===== config.mk =====
export PLATFORM = asap7
export DESIGN_NAME = oam_dma_controller
export DESIGN_NICKNAME = d
export VERILOG_FILES = /design/src/rtl/gb_pkg.sv /design/src/rtl/oam_dma_controller.sv
export SDC_FILE = /design/constraint.sdc
export NUM_CORES = 1
export LEC_CHECK = 0
export ABC_CLOCK_PERIOD_IN_PS = 270
export BUFFER_PORTS_ARGS = -buffer_cell BUFx2_ASAP7_75t_R
export CORE_MARGIN = 3
export CORE_UTILIZATION = 55
export CORNER = BC
export CTS_BUF_LIST = BUFx4_ASAP7_75t_R BUFx8_ASAP7_75t_R
export CTS_CLUSTER_DIAMETER = 20
export DETAILED_ROUTE_END_ITERATION = 8
export PLACE_DENSITY = 0.95
export SYNTH_ARGS = -nofsm -noshare
export SYNTH_HDL_FRONTEND = slang
export SYNTH_SLANG_ARGS = --single-unit

===== constraint.sdc =====
# times in ps, capacitances in fF
create_clock -name clock -period 270 [get_ports clock]
set_input_delay 27 -clock clock [delete_from_list [all_inputs] [get_ports clock]]
set_output_delay 27 -clock clock [all_outputs]
set_load 1 [all_outputs]

===== src/rtl/gb_pkg.sv =====
// rtl/gb_pkg.sv - shared Game Boy bus constants, DMA state type and source-page fold helper
package gb_pkg;

    localparam logic [15:0] DMA_REG_ADDR = 16'hFF46;
    localparam logic [15:0] OAM_BASE     = 16'hFE00;
    localparam logic [7:0]  OAM_BYTES    = 8'd160;
    localparam logic [7:0]  OAM_LAST     = OAM_BYTES - 8'd1;

    typedef enum logic [1:0] {
        DMA_IDLE,
        DMA_START,
        DMA_READ,
        DMA_WRITE
    } dma_state_t;

    // Pages E0..FF alias the work RAM at C0..DF (echo RAM), so fold them down.
    function automatic logic [7:0] fold_src(input logic [7:0] src);
        return (src >= 8'hE0) ? (src & 8'hDF) : src;
    endfunction

endpackage


===== src/rtl/oam_dma_controller.sv =====
// rtl/oam_dma_controller.sv - OAM DMA engine and CPU-to-memory bus owner
//
// Ports:
//   clock, reset_n             single clock, asynchronous active-low reset
//   cpu_addr/wren/wdata/rdata  CPU side of the bus
//   mem_addr/wren/wdata/rdata  memory-map side of the bus
//   dma_active                 high whenever the engine is not idle
module oam_dma_controller
    import gb_pkg::*;
#(
    parameter int MEM_LATENCY = 1,
    parameter int START_DELAY = 1
) (
    input  logic        clock,
    input  logic        reset_n,
    input  logic [15:0] cpu_addr,
    input  logic        cpu_wren,
    input  logic [7:0]  cpu_wdata,
    output logic [7:0]  cpu_rdata,
    output logic [15:0] mem_addr,
    output logic        mem_wren,
    output logic [7:0]  mem_wdata,
    input  logic [7:0]  mem_rdata,
    output logic        dma_active
);

    // The sub-counter times both the START wait and the READ hold.
    localparam logic [1:0] READ_LAST  = 2'(MEM_LATENCY);
    localparam logic [1:0] START_LAST = 2'((START_DELAY > 0) ? START_DELAY - 1 : 0);
    localparam dma_state_t ARM_STATE  = (START_DELAY == 0) ? DMA_READ : DMA_START;

    dma_state_t  state_q, state_d;
    logic [7:0]  src_q, src_d;
    logic [7:0]  idx_q, idx_d;
    logic [7:0]  data_q, data_d;
    logic [1:0]  sub_q, sub_d;

    logic        is_ff46;
    logic        ff46_wr;
    logic [7:0]  src_page;

    assign is_ff46  = (cpu_addr == DMA_REG_ADDR);
    assign ff46_wr  = cpu_wren & is_ff46;
    assign src_page = fold_src(src_q);

    always_ff @(posedge clock or negedge reset_n) begin
        if (!reset_n) begin
            state_q <= DMA_IDLE;
            src_q   <= 8'h00;
            idx_q   <= 8'h00;
            data_q  <= 8'h00;
            sub_q   <= 2'd0;
        end else begin
            state_q <= state_d;
            src_q   <= src_d;
            idx_q   <= idx_d;
            data_q  <= data_d;
            sub_q   <= sub_d;
        end
    end

    always_comb begin
        state_d = state_q;
        src_d   = src_q;
        idx_d   = idx_q;
        data_d  = data_q;
        sub_d   = sub_q;
        if (ff46_wr) begin
            // Accepted in every state; a write while busy restarts from byte 0
            // and abandons any byte still in flight.
            src_d   = cpu_wdata;
            idx_d   = 8'h00;
            sub_d   = 2'd0;
            state_d = ARM_STATE;
        end else begin
            case (state_q)
                DMA_IDLE: ;
                DMA_START: begin
                    if (sub_q == START_LAST) begin
                        sub_d   = 2'd0;
                        state_d = DMA_READ;
                    end else begin
                        sub_d = sub_q + 2'd1;
                    end
                end
                DMA_READ: begin
                    if (sub_q == READ_LAST) begin
                        data_d  = mem_rdata;
                        sub_d   = 2'd0;
                        state_d = DMA_WRITE;
                    end else begin
                        sub_d = sub_q + 2'd1;
                    end
                end
                DMA_WRITE: begin
                    if (idx_q == OAM_LAST) begin
                        idx_d   = 8'h00;
                        state_d = DMA_IDLE;
                    end else begin
                        idx_d   = idx_q + 8'd1;
                        state_d = DMA_READ;
                    end
                end
            endcase
        end
    end

    // Bus mux is driven from the registered state, so a restart landing on a
    // WRITE cycle still completes that old byte's write.
    always_comb begin
        mem_addr  = OAM_BASE;
        mem_wren  = 1'b0;
        mem_wdata = data_q;
        cpu_rdata = is_ff46 ? src_q : 8'hFF;
        case (state_q)
            DMA_IDLE: begin
                mem_addr  = cpu_addr;
                mem_wren  = cpu_wren & ~is_ff46;
                mem_wdata = cpu_wdata;
                cpu_rdata = is_ff46 ? src_q : mem_rdata;
            end
            DMA_START: ;
            DMA_READ: begin
                mem_addr = {src_page, idx_q};
            end
            DMA_WRITE: begin
                mem_addr = OAM_BASE + {8'h00, idx_q};
                mem_wren = 1'b1;
            end
        endcase
    end

    assign dma_active = (state_q != DMA_IDLE);

endmodule


# --- Yosys cells after proc, flatten, opt, wreduce, memory -nomap -nowiden ---
# Index checks and enable logic that the tools add are counted.
word_totals:
  register_bits: 28
  inputBits: 35
  out_inout_bits: 34
  elab_cells: 48
classes:
  n_addsub: 3
  n_lt_le_gt_ge: 1
  n_eq_ne: 8
  muxes: 19
  bitwise: 4
  n_reduce_logical: 8
ops:
  columns: ["cell", "n"]
  rows:
  - ["8-bit two-way mux", 7]
  - ["16-bit case mux with 3 select lines", 1]
  - ["16-bit equality test (second input constant)", 1]
  - ["2-bit two-way mux", 7]
  - ["10-bit by 9-bit adder with 11-bit output (first input constant)", 1]
  - ["8-bit by 1-bit adder with 8-bit output (second input constant)", 1]
  - ["8-bit equality test (second input constant)", 1]
  - ["8-bit >= comparator (second input constant)", 1]
  - ["6-bit two-way mux", 1]
  - ["3-bit != test (second input constant)", 2]
  - ["2-bit case mux with 3 select lines", 1]
  - ["3-bit AND reduction", 2]
  - ["2-bit by 1-bit equality test with 1-bit output (second input constant)", 2]
  - ["2-bit equality test (second input constant)", 2]
  - ["2-bit logical NOT", 2]
  - ["2-bit case mux with 2 select lines", 1]
  - ["2-bit nonzero test", 2]
  - ["4-bit nonzero test", 1]
  - ["3-bit nonzero test", 1]
  - ["2-bit by 1-bit adder with 2-bit output (second input constant)", 1]
  - ["1-bit AND", 2]
  - ["1-bit inverter", 2]
  - ["1-bit case mux with 2 select lines", 1]

# --- Longest topological paths before layout ---
# Gate-level depths: netlist of the first run.
logic_depth:
  depth_word: 4
  ltp_mapped: 7

# --- Worst setup path before layout of the first run ---
# Ideal clock, no wire load.
synth_timing:
  path_type: "input -> register"
  startpoint: "input port cpu_addr[6]"
  endpoint: "register src_q[0]"
  arrival_ps: 167.6
  t_required_ps: 255.3
  setup_slack_ps: 87.7
  stages: 6
  n_path_buf: 1
  cell_sequence: "AND4x1 > AND5x2 > AND5x2 > BUFx6f > AND2x2 > AO21x2"
synth_between:
  elab_chain_cells: 2
synth_rtl:
  columns: ["item", "line", "source"]
  rows:
  - ["start, declared", "oam_dma_controller.sv:16", "input logic [15:0] cpu_addr,"]
  - ["16-bit equality test", "oam_dma_controller.sv:42", "assign is_ff46 = (cpu_addr == DMA_REG_ADDR);"]
  - ["1-bit AND", "oam_dma_controller.sv:43", "assign ff46_wr = cpu_wren & is_ff46;"]
  - ["end signal, assigned", "oam_dma_controller.sv:55", "src_q <= src_d;"]
  - ["end, declared", "oam_dma_controller.sv:33", "logic [7:0] src_q, src_d;"]
# Every way passes these cells.
# A chain may end at the register's enable or synchronous reset.

# --- Worst setup path after layout of the first run ---
layout_timing:
  startpoint: "register state_q[1]"
  endpoint: "output port cpu_rdata[3]"
layout_between:
  elab_chain_cells: 2
layout_rtl:
  columns: ["item", "line", "source"]
  rows:
  - ["start, declared", "oam_dma_controller.sv:32", "dma_state_t state_q, state_d;"]
  - ["start signal, assigned", "oam_dma_controller.sv:54", "state_q <= state_d;"]
  - ["2-bit logical NOT", "oam_dma_controller.sv:115", "case (state_q)"]
  - ["8-bit two-way mux", "oam_dma_controller.sv:115", null]
  - ["end, declared", "oam_dma_controller.sv:19", "output logic [7:0] cpu_rdata,"]
# Every way passes these cells.

==> reports/results.tsv, run 1 <==
metric	value	unit
clock-sinks	28	
place_ws	42.1	ps
slew_violations	0	
root_buffer	BUFx4	
clock_latency	41	ps
leakage	19.5	nW
period_needed	241	ps
clockBufferDepth	2	
synth_adder_area_share	0	%
clk_pin_slew_worst_paths	22	ps
grt_max_degree	32	
crit_type	flip-flop to output pin	
fin_worst_skew	2.11	ps
avgSynthCellArea	0.127	um2
hold_path_class	input pin to async pin	
grt_overflow_total	0	
synth_xor_area_share	1.12	%
die_h	13.2	um
crit_family	simple AND/OR/NAND/NOR gates	
m3_length	381	um
fin_tns_setup	0	ps
syn_to_final_growth	25.6	%
slowest_stage	DFFASRHQNx1	
drc_errors	0	
synth_comb_area_leader	simple AND/OR/NAND/NOR gates	
drv_cap	0	
tightest_slew	97.4	ps
synth_top_area_cell	DFFASRHQNx1	
cts.htree.levels	1	
drive_gt1_share	44.8	%
maxSlewHeadroom	69.6	%
cts_tree	built	
fin_crit_sh	89.3	%
worstPathBufferInverterCount	2	
ys_types	27	
final-setup-viol-count	0	
antennaDiodeCount	0	
port_buffers	68	
required	243	ps
die_area	175	um2
start_util	59.2	%
syn-cell-area	28.7	um2
cts_buffers	3	
cts_setup_buffers	0	
syn_inst	226	
ios	69	
routed_wl	809	um
yosys_warnings	1	
status	finished, final reports clean	
placed_cell_area	35.6	um2
vias	2457	
cp_max_fo	18	
synth-simple-area-share	27.6	%
clock.fmax	4150	MHz
worstPathCellList	AND2x2, INVx2, OR3x4, OA21x2, BUFx2	
postLayoutSetupSlackWorst	28.8	ps
finalPower	0.000241	W
fin_area	36.0	um2
crit_path_start_kind	flip-flop	
drt_first_pass_iters	3	
peakVddDrop	0.00231	V
end_kind	output pin	
final_antenna_net_count	0	
hold_viol	0	
wl_per_cell	2.20	um
synth_compound_area_share	24.6	%
wl_m2	232	um
wl_m4	131	um
dpl.hpwl	651	um
slowest_delay	50	ps
r2r_slack	34	ps
core-area	48.5	um2
grt_usage	5.47	%
netlist.area_leader.share	37.0	%
avgViaCountPerCell	6.69	
grt_pass1_vias	2265	
die_width	13.2	um
grt_pass1_wl	1.24	mm
rows	25	
ys_seq_elements	28	
rsz0062_at_grt	false	
ys_seq_area_share	37.0	%
gp_congestion	0.532	
power_density	6700	nW/um2
dr.first_iter.drc_count	100	
synth_area_leaders	DFFASRHQNx1 37%, OA21x2 6.4%, INVx1 5.9%, AND3x1 4.9%, AO21x1 4.9%	
arrival	214	ps
layout.nets	353	
==> layer usage <==
metal	up-vias	global-route usage (%)	share of wire, %
M7	-	0	0
M6	0	0	0
M5	0	2.52	7.9
M4	50	3.13	16
M3	216	10.7	47
M2	1263	10.4	29
M1	928	-	-
==> state kept, by name (all words and copies together), names as in the netlist <==
signal	flops
data_q	8
src_q	8
state_q	2
sub_q	2
idx_q	8
==> synthesized netlist by cell type <==
master and number:
OR3x1 14, AND5x2 2, OAI22x1 1, DFFASRHQNx1 28, NOR2x2 1, TIEHIx1 1, NAND2x2 1, AO21x1 16
XNOR2x2 2, AO21x2 8, NAND2x1 9, INVx1 39, BUFx2 8, BUFx6f 3, AOI211x1 1, AO22x1 8
NOR2x1 4, AND3x1 16, OAI21x1 4, OR4x1 4, OA21x2 18, AND4x1 4, AND2x2 13, OR2x2 2
OA211x2 10, OR3x4 8, AND4x2 1
==> kinds of logic after synthesis <==
kind of cell              count (synthesis)
other                                     1
DFF                                      28
buffers and inverters                    50
AOI/OAI and AO/OA                        66
xor gates and xnor gates                  2
and+or+nand+nor                          79
==> final cells by class <==
cell class,count,area [um2]
multi-input combinational,147,15.3
fill,270,12.5
sequential,28,10.6
timing repair buffer,71,5.32
inverter,39,1.72
tap,50,1.46
tie,28,1.22
clock buffer,3,0.306
clock inverter,1,0.0729
==> metrics by stage <==
step,std cells,utilization (%),hold WS (ps)
after floorplan,253,-,10.1
after global placement,362,73.4,43.8
after detailed placement,362,73.4,44.0
after CTS,367,74.3,8.50
after global routing,367,74.3,9.29
final,367,74.3,6.84
==> path summary, 6_finish.rpt <==
path / startpoint / end / cells after the start
setup / recovery: state_q[1] / cpu_rdata[3] / 5
hold / removal: reset_n / src_q[4] / 2
setup reg to reg: state_q[1] / data_q[0] / 6
hold reg to reg: data_q[3] / data_q[3] / 2
max in group asynchronous: reset_n / data_q[2] / 2
min in group clock: cpu_wdata[3] / src_q[3] / 3
==> cell usage in the layout (no fill, tap or decap), types with 9 or more instances in the layout <==
master / count
AND2x2: 13
AND3x1: 16
AO21x1: 16
BUFx2: 69
DFFASRHQNx1: 28
INVx1: 38
NAND2x1: 9
OA211x2: 10
OA21x2: 18
OR3x1: 14
TIEHIx1: 28
==> power by group <==
part,total (W),leakage [nW],switching (W),internal [W]
Combinational,0.0000630,16.2,0.0000275,0.0000355
Sequential,0.000100,2.97,0.00000114,0.0000990
Clock,0.0000781,0.277,0.0000490,0.0000291
==> what timing repair did <==
item	in CTS	in global routing
hold buffers	1	0
endpoints found under the hold margin	17	0
endpoints found under the setup margin	0	7
gates resized for setup	0	1
(Power assumes the default switching activity.)
==> run 2: changes to the inputs <==
--- a/config.mk
+++ b/config.mk
@@ -10,9 +10,9 @@
 export CORE_MARGIN = 3
 export CORE_UTILIZATION = 55
 export CORNER = BC
-export CTS_BUF_LIST = BUFx4_ASAP7_75t_R BUFx8_ASAP7_75t_R
 export CTS_CLUSTER_DIAMETER = 20
 export DETAILED_ROUTE_END_ITERATION = 8
+export HOLD_SLACK_MARGIN = 12.0
 export PLACE_DENSITY = 0.95
 export SYNTH_ARGS = -nofsm -noshare
 export SYNTH_HDL_FRONTEND = slang
==> run 2 against run 1 <==
Compared with the run above:
- critical endpoint unchanged
- cell area is 2.6% higher
- die area stayed put
- worst setup slack worse by 0.71 ps
- first-iteration DRC count is 41% lower
- clock-buffer cell count stayed put
- final cell count is 3.8% higher
- non-clock buffer count is 14 higher
- global-route usage is 0.074 points higher
- highest routed layer unchanged
==> reports/results.tsv, run 2 (synthesis results as in run 1) <==
metric	value	unit
leakage	20.0	nW
cts_setup_buffers	0	
p_comb_share	28.8	%
root_buffer	BUFx2	
end_kind	output pin	
peakVddDrop	0.00234	V
arrival	215	ps
drive_gt1_share	47.1	%
hold_path_class	input pin to flip-flop	
worstPathCellList	AND2x2, INVx2, OR3x4, OA21x2, BUFx2	
p_sw_share	33.6	%
fin_tns_setup	0	ps
avgViaCountPerCell	6.72	
dr.first_iter.drc_count	59	
die_width	13.2	um
syn_to_final_growth	28.8	%
grt_max_degree	32	
clk_pin_slew_worst_paths	36	ps
cts.htree.levels	1	
switchingPower	0.0000789	W
rows	25	
worstPathBufferInverterCount	2	
start_util	59.2	%
use_m4	3.00	%
postLayoutSetupSlackWorst	28.1	ps
grt_pass1_vias	2322	
grtUsagem2	10.4	%
tightest_slew	96.3	ps
slew_violations	0	
finalPower	0.000235	W
placed_cell_area	35.6	um2
layout.nets	367	
drt_first_pass_iters	4	
grt.busiest_layer	M3	
clock.fmax	4130	MHz
fin_crit_sh	89.6	%
grt_overflow_total	0	
status	finished, final reports clean	
power_density	6350	nW/um2
clock_latency	39	ps
drc_errors	0	
layout_commonest_cell	BUFx2	
crit_type	flip-flop to output pin	
final-setup-viol-count	0	
internal_power	0.000156	W
ios	69	
slowest_stage	DFFASRHQNx1	
core-area	48.5	um2
routed_wl	833	um
hold_viol	0	
layout_common_cells	86 x BUFx2, 38 x INVx1, 28 x DFFASRHQNx1, 28 x TIEHIx1, 18 x OA21x2	
vias	2561	
fin_worst_skew	3.25	ps
fin_area	37.0	um2
drv_cap	0	
dpl.hpwl	651	um
grt_usage	5.54	%
die_h	13.2	um
gp_congestion	0.532	
crit_family	simple AND/OR/NAND/NOR gates	
period_needed	242	ps
final_antenna_net_count	0	
antennaDiodeCount	0	
maxSlewHeadroom	69.9	%
port_buffers	68	
rsz0062_at_grt	false	
clock-sinks	28	
clockBufferDepth	2	
place_ws	42.1	ps
cts_buffers	3	
required	243	ps
cp_max_fo	18	
slowest_delay	53	ps
p_clk_share	28.4	%
sequentialPowerShare	42.8	%
grt_pass1_wl	1.26	mm
cts_tree	built	
crit_path_start_kind	flip-flop	
m3_usage	11.2	%
largest_registers	data_q (8), idx_q (8), src_q (8)	
die_area	175	um2
wl_per_cell	2.19	um
run 2: final cells by class:
cell class | instances | area (um2)
Tie cell | 28 | 1.22
Sequential cell | 28 | 10.6
Tap cell | 50 | 1.46
Timing Repair Buffer | 85 | 6.34
Multi-Input combinational cell | 147 | 15.3
Clock buffer | 3 | 0.219
Clock inverter | 1 | 0.0729
Inverter | 39 | 1.72
Fill cell | 259 | 11.5
run 2: what timing repair did:
action / 4_1_cts / 5_1_grt
hold endpoints to repair: 36 / 5
hold buffers: 10 / 5
setup endpoints to repair: 0 / 8
gates resized for setup: 0 / 1
run 2: tightest hold or removal path, cell delays in order:
cell and delay (ps):
BUFx2 11, OR3x1 18, OA21x2 12
run 2: final timing paths:
kind / start / to / slack, ps / cells past startpoint
worst max-delay path: state_q[1] / cpu_rdata[3] / 28 / 5
worst min-delay path: mem_rdata[7] / data_q[7] / 14 / 3
worst max register to register: state_q[1] / data_q[0] / 32 / 6
worst min register to register: data_q[3] / data_q[3] / 51 / 2
max in group asynchronous: reset_n / state_q[1] / 226 / 3
min in group asynchronous: reset_n / src_q[4] / 15 / 3
run 2: power by group through the flow:
stage / logic (W) / registers (W) / clock network [W]
6_report: 0.0000675 / 0.000100 / 0.0000667
5_1_grt: 0.0000711 / 0.000100 / 0.0000715
2_1_floorplan: 0.0000318 / 0.000103 / 0
4_1_cts: 0.0000663 / 0.000100 / 0.0000672
3_3_place_gp: 0.0000624 / 0.000103 / 0
3_5_place_dp: 0.0000630 / 0.000103 / 0
run 2: stage by stage:
stage	hold slack [ps]	util [%]	std cells
after floorplan	10.1	-	253
after global placement	43.8	73.4	362
after detailed placement	44.0	73.4	362
after CTS	12.7	75.5	376
after global routing	12.2	76.2	381
final	13.7	76.2	381
run 2: metal layers:
metal / up-vias / routed length [um]
M7: - / 0
M6: 0 / 0
M5: 0 / 67
M4: 52 / 131
M3: 227 / 397
M2: 1326 / 237
M1: 956 / -
==> run 3: changes to the inputs <==
--- a/config.mk
+++ b/config.mk
@@ -5,8 +5,10 @@
 export SDC_FILE = /design/constraint.sdc
 export NUM_CORES = 1
 export LEC_CHECK = 0
+export ABC_AREA = 1
 export ABC_CLOCK_PERIOD_IN_PS = 270
 export BUFFER_PORTS_ARGS = -buffer_cell BUFx2_ASAP7_75t_R
+export CAP_MARGIN = 20
 export CORE_MARGIN = 3
 export CORE_UTILIZATION = 55
 export CORNER = BC
==> run 3 against run 2 <==
Compared with the run above:
- clock power decreased by 7.9%
- register-to-register slack improved by 15 ps
- first-iteration DRC count increased by 83%
- cell area increased by 5.3%
- final cell count increased by 7.1%
- clock skew increased by 0.86 ps
- routed wire length increased by 6.6%
- critical endpoint is now cpu_rdata[2]
- largest cell class unchanged
- highest routed layer unchanged
==> reports/results.tsv, run 3 <==
metric	value	unit
final-setup-viol-count	0	
avgSynthCellArea	0.125	um2
place_ws	51.8	ps
syn_to_final_growth	31.1	%
drc_errors	0	
clock_latency	39	ps
layout.nets	393	
crit_path_start_kind	flip-flop	
ys.flop_type	DFFASRHQNx1	
crit_family	flip-flops	
grt_overflow_total	0	
arrival	226	ps
synth.top_cells.by_count	36 x NAND2x1, 31 x INVx1, 30 x AO21x1	
dp.cells	377	
rsz0062_at_grt	false	
rows	26	
cts_setup_buffers	0	
cts_buffers	3	
fin_crit_sh	93.8	%
cts_tree	built	
synth_top_area_cell	DFFASRHQNx1	
cts.htree.levels	1	
cp_max_fo	32	
ys_types	28	
synth_async_sr_flop_share	100	%
die_area	178	um2
die_h	13.3	um
status	finished, final reports clean	
instances_no_fill	408	
antennaDiodeCount	0	
slowest_stage	DFFASRHQNx1	
ys_seq_elements	28	
die_width	13.3	um
end_kind	output pin	
drt_first_pass_iters	4	
syn-cell-area	29.7	um2
clockBufferDepth	2	
syn_inst	238	
power_density	18900	nW/um2
avgViaCountPerCell	6.58	
dpl.hpwl	696	um
cts_resized	0	
reg2reg_from	state_q[1]	
leakage	20.7	nW
layout_common_cells	99 x BUFx2, 36 x NAND2x1, 31 x INVx1, 30 x AO21x1	
root_buffer	BUFx2	
yosys_warnings	1	
core-area	51.2	um2
hold_path_class	input pin to async pin	
worstPathCellList	NAND2x1, INVx1, BUFx3, AND3x1, AOI21x1, BUFx2	
grt_usage	6.02	%
p_sw_share	42.6	%
m3_usage	11.6	%
fin_worst_skew	4.11	ps
period_needed	253	ps
peakVddDrop	0.00347	V
netlist.area_leader.share	35.7	%
timing.rr.end	sub_q[1]	
required	243	ps
ios	69	
drive_gt1_share	34.0	%
use_m4	1.64	%
yosysMostFrequentCell	NAND2x1	
port_buffers	68	
grtUsagem2	11.4	%
internal_power	0.000423	W
clk_pin_slew_worst_paths	34	ps
largest_registers	data_q (8), idx_q (8), src_q (8)	
tightest_slew	78.4	ps
clock.fmax	3950	MHz
final_antenna_net_count	0	
grt_pass1_vias	2546	
routed_wl	888	um
p_comb_share	57.7	%
p_clk_share	8.3	%
gp_congestion	0.542	
drv_cap	0	
grt_pass1_wl	1.35	mm
sequentialPowerShare	33.9	%
wl_per_cell	2.18	um
vias	2685	
switchingPower	0.000314	W
r2r_slack	47	ps
postLayoutSetupSlackWorst	16.8	ps
grt.busiest_layer	M3	
grt_max_degree	33	
synth_area_leaders	DFFASRHQNx1 36%, NAND2x1 11%, AO21x1 8.8%, NOR2x1 7.4%, AND3x1 6.5%	
dr.first_iter.drc_count	108	
start_util	58.0	%
hold_viol	0	
clock-sinks	28	
slew_violations	0	
maxSlewHeadroom	75.5	%
ys_seq_area_share	35.7	%
crit_type	flip-flop to output pin	
fin_tns_setup	0	ps
slowest_delay	69	ps
reg2reg_depth	7	
worstPathBufferInverterCount	3	
postCtsHoldBufs	27	
layout_commonest_cell	BUFx2	
## run 3: power by group through the flow
stage,clock [W],sequential (W),combinational [W]
finish,0.0000614,0.000250,0.000425
global route,0.0000658,0.000253,0.000446
CTS,0.0000618,0.000249,0.000424
detailed placement,0,0.000254,0.000414
global placement,0,0.000252,0.000408
floorplan,0,0.000240,0.000307
## run 3: worst max path at each step
stage	start	end	slack, ps	depth (start not counted)
CTS	state_q[1]	cpu_rdata[5]	18	6
global placement	cpu_addr[7]	cpu_rdata[5]	53	10
detailed placement	state_q[1]	sub_q[1]	52	7
finish	state_q[1]	cpu_rdata[2]	17	6
floorplan	state_q[0]	data_q[0]	100	7
global route	state_q[1]	cpu_rdata[1]	7	6
## run 3: stage by stage
stage / cell area (um2) / hold slack [ps] / total power (W) / util, %
finish: 38.9 / 15.6 / 0.000737 / 76.1
global route: 38.9 / 14.3 / 0.000764 / 76.1
CTS: 38.9 / 12.0 / 0.000735 / 75.9
detailed placement: 36.7 / 43.0 / 0.000668 / 71.7
global placement: 36.7 / 42.6 / 0.000660 / 71.7
floorplan: 30.9 / 10.1 / 0.000548 / -
## run 3: final cells by class
type,instances,area [um2]
clock buffer,3,0.219
fill,237,12.2
inverter,34,1.53
multi-input combinational,164,16.6
sequential,28,10.6
tap,52,1.52
tie,28,1.22
timing repair buffer,99,7.26
## run 3: tightest hold or removal path: stages
cell,delay [ps]
BUFx2,10
BUFx2,11
BUFx2,11
BUFx2,19
## run 3: routing by layer
metal  wire length [um]  vias to the layer above
M4                  117                       59
M1                    -                      992
M3                  418                      256
M5                  108                        0
M6                    0                        0
M7                    0                        -
M2                  243                     1378
## run 3: kinds of logic after synthesis
logic type / share of synthesized area [%]
AOI/OAI and AO/OA: 26.1
DFF: 35.7
xor gates and xnor gates: 1.08
buffers and inverters: 8.35
other: 0.147
and+or+nand+nor: 28.6
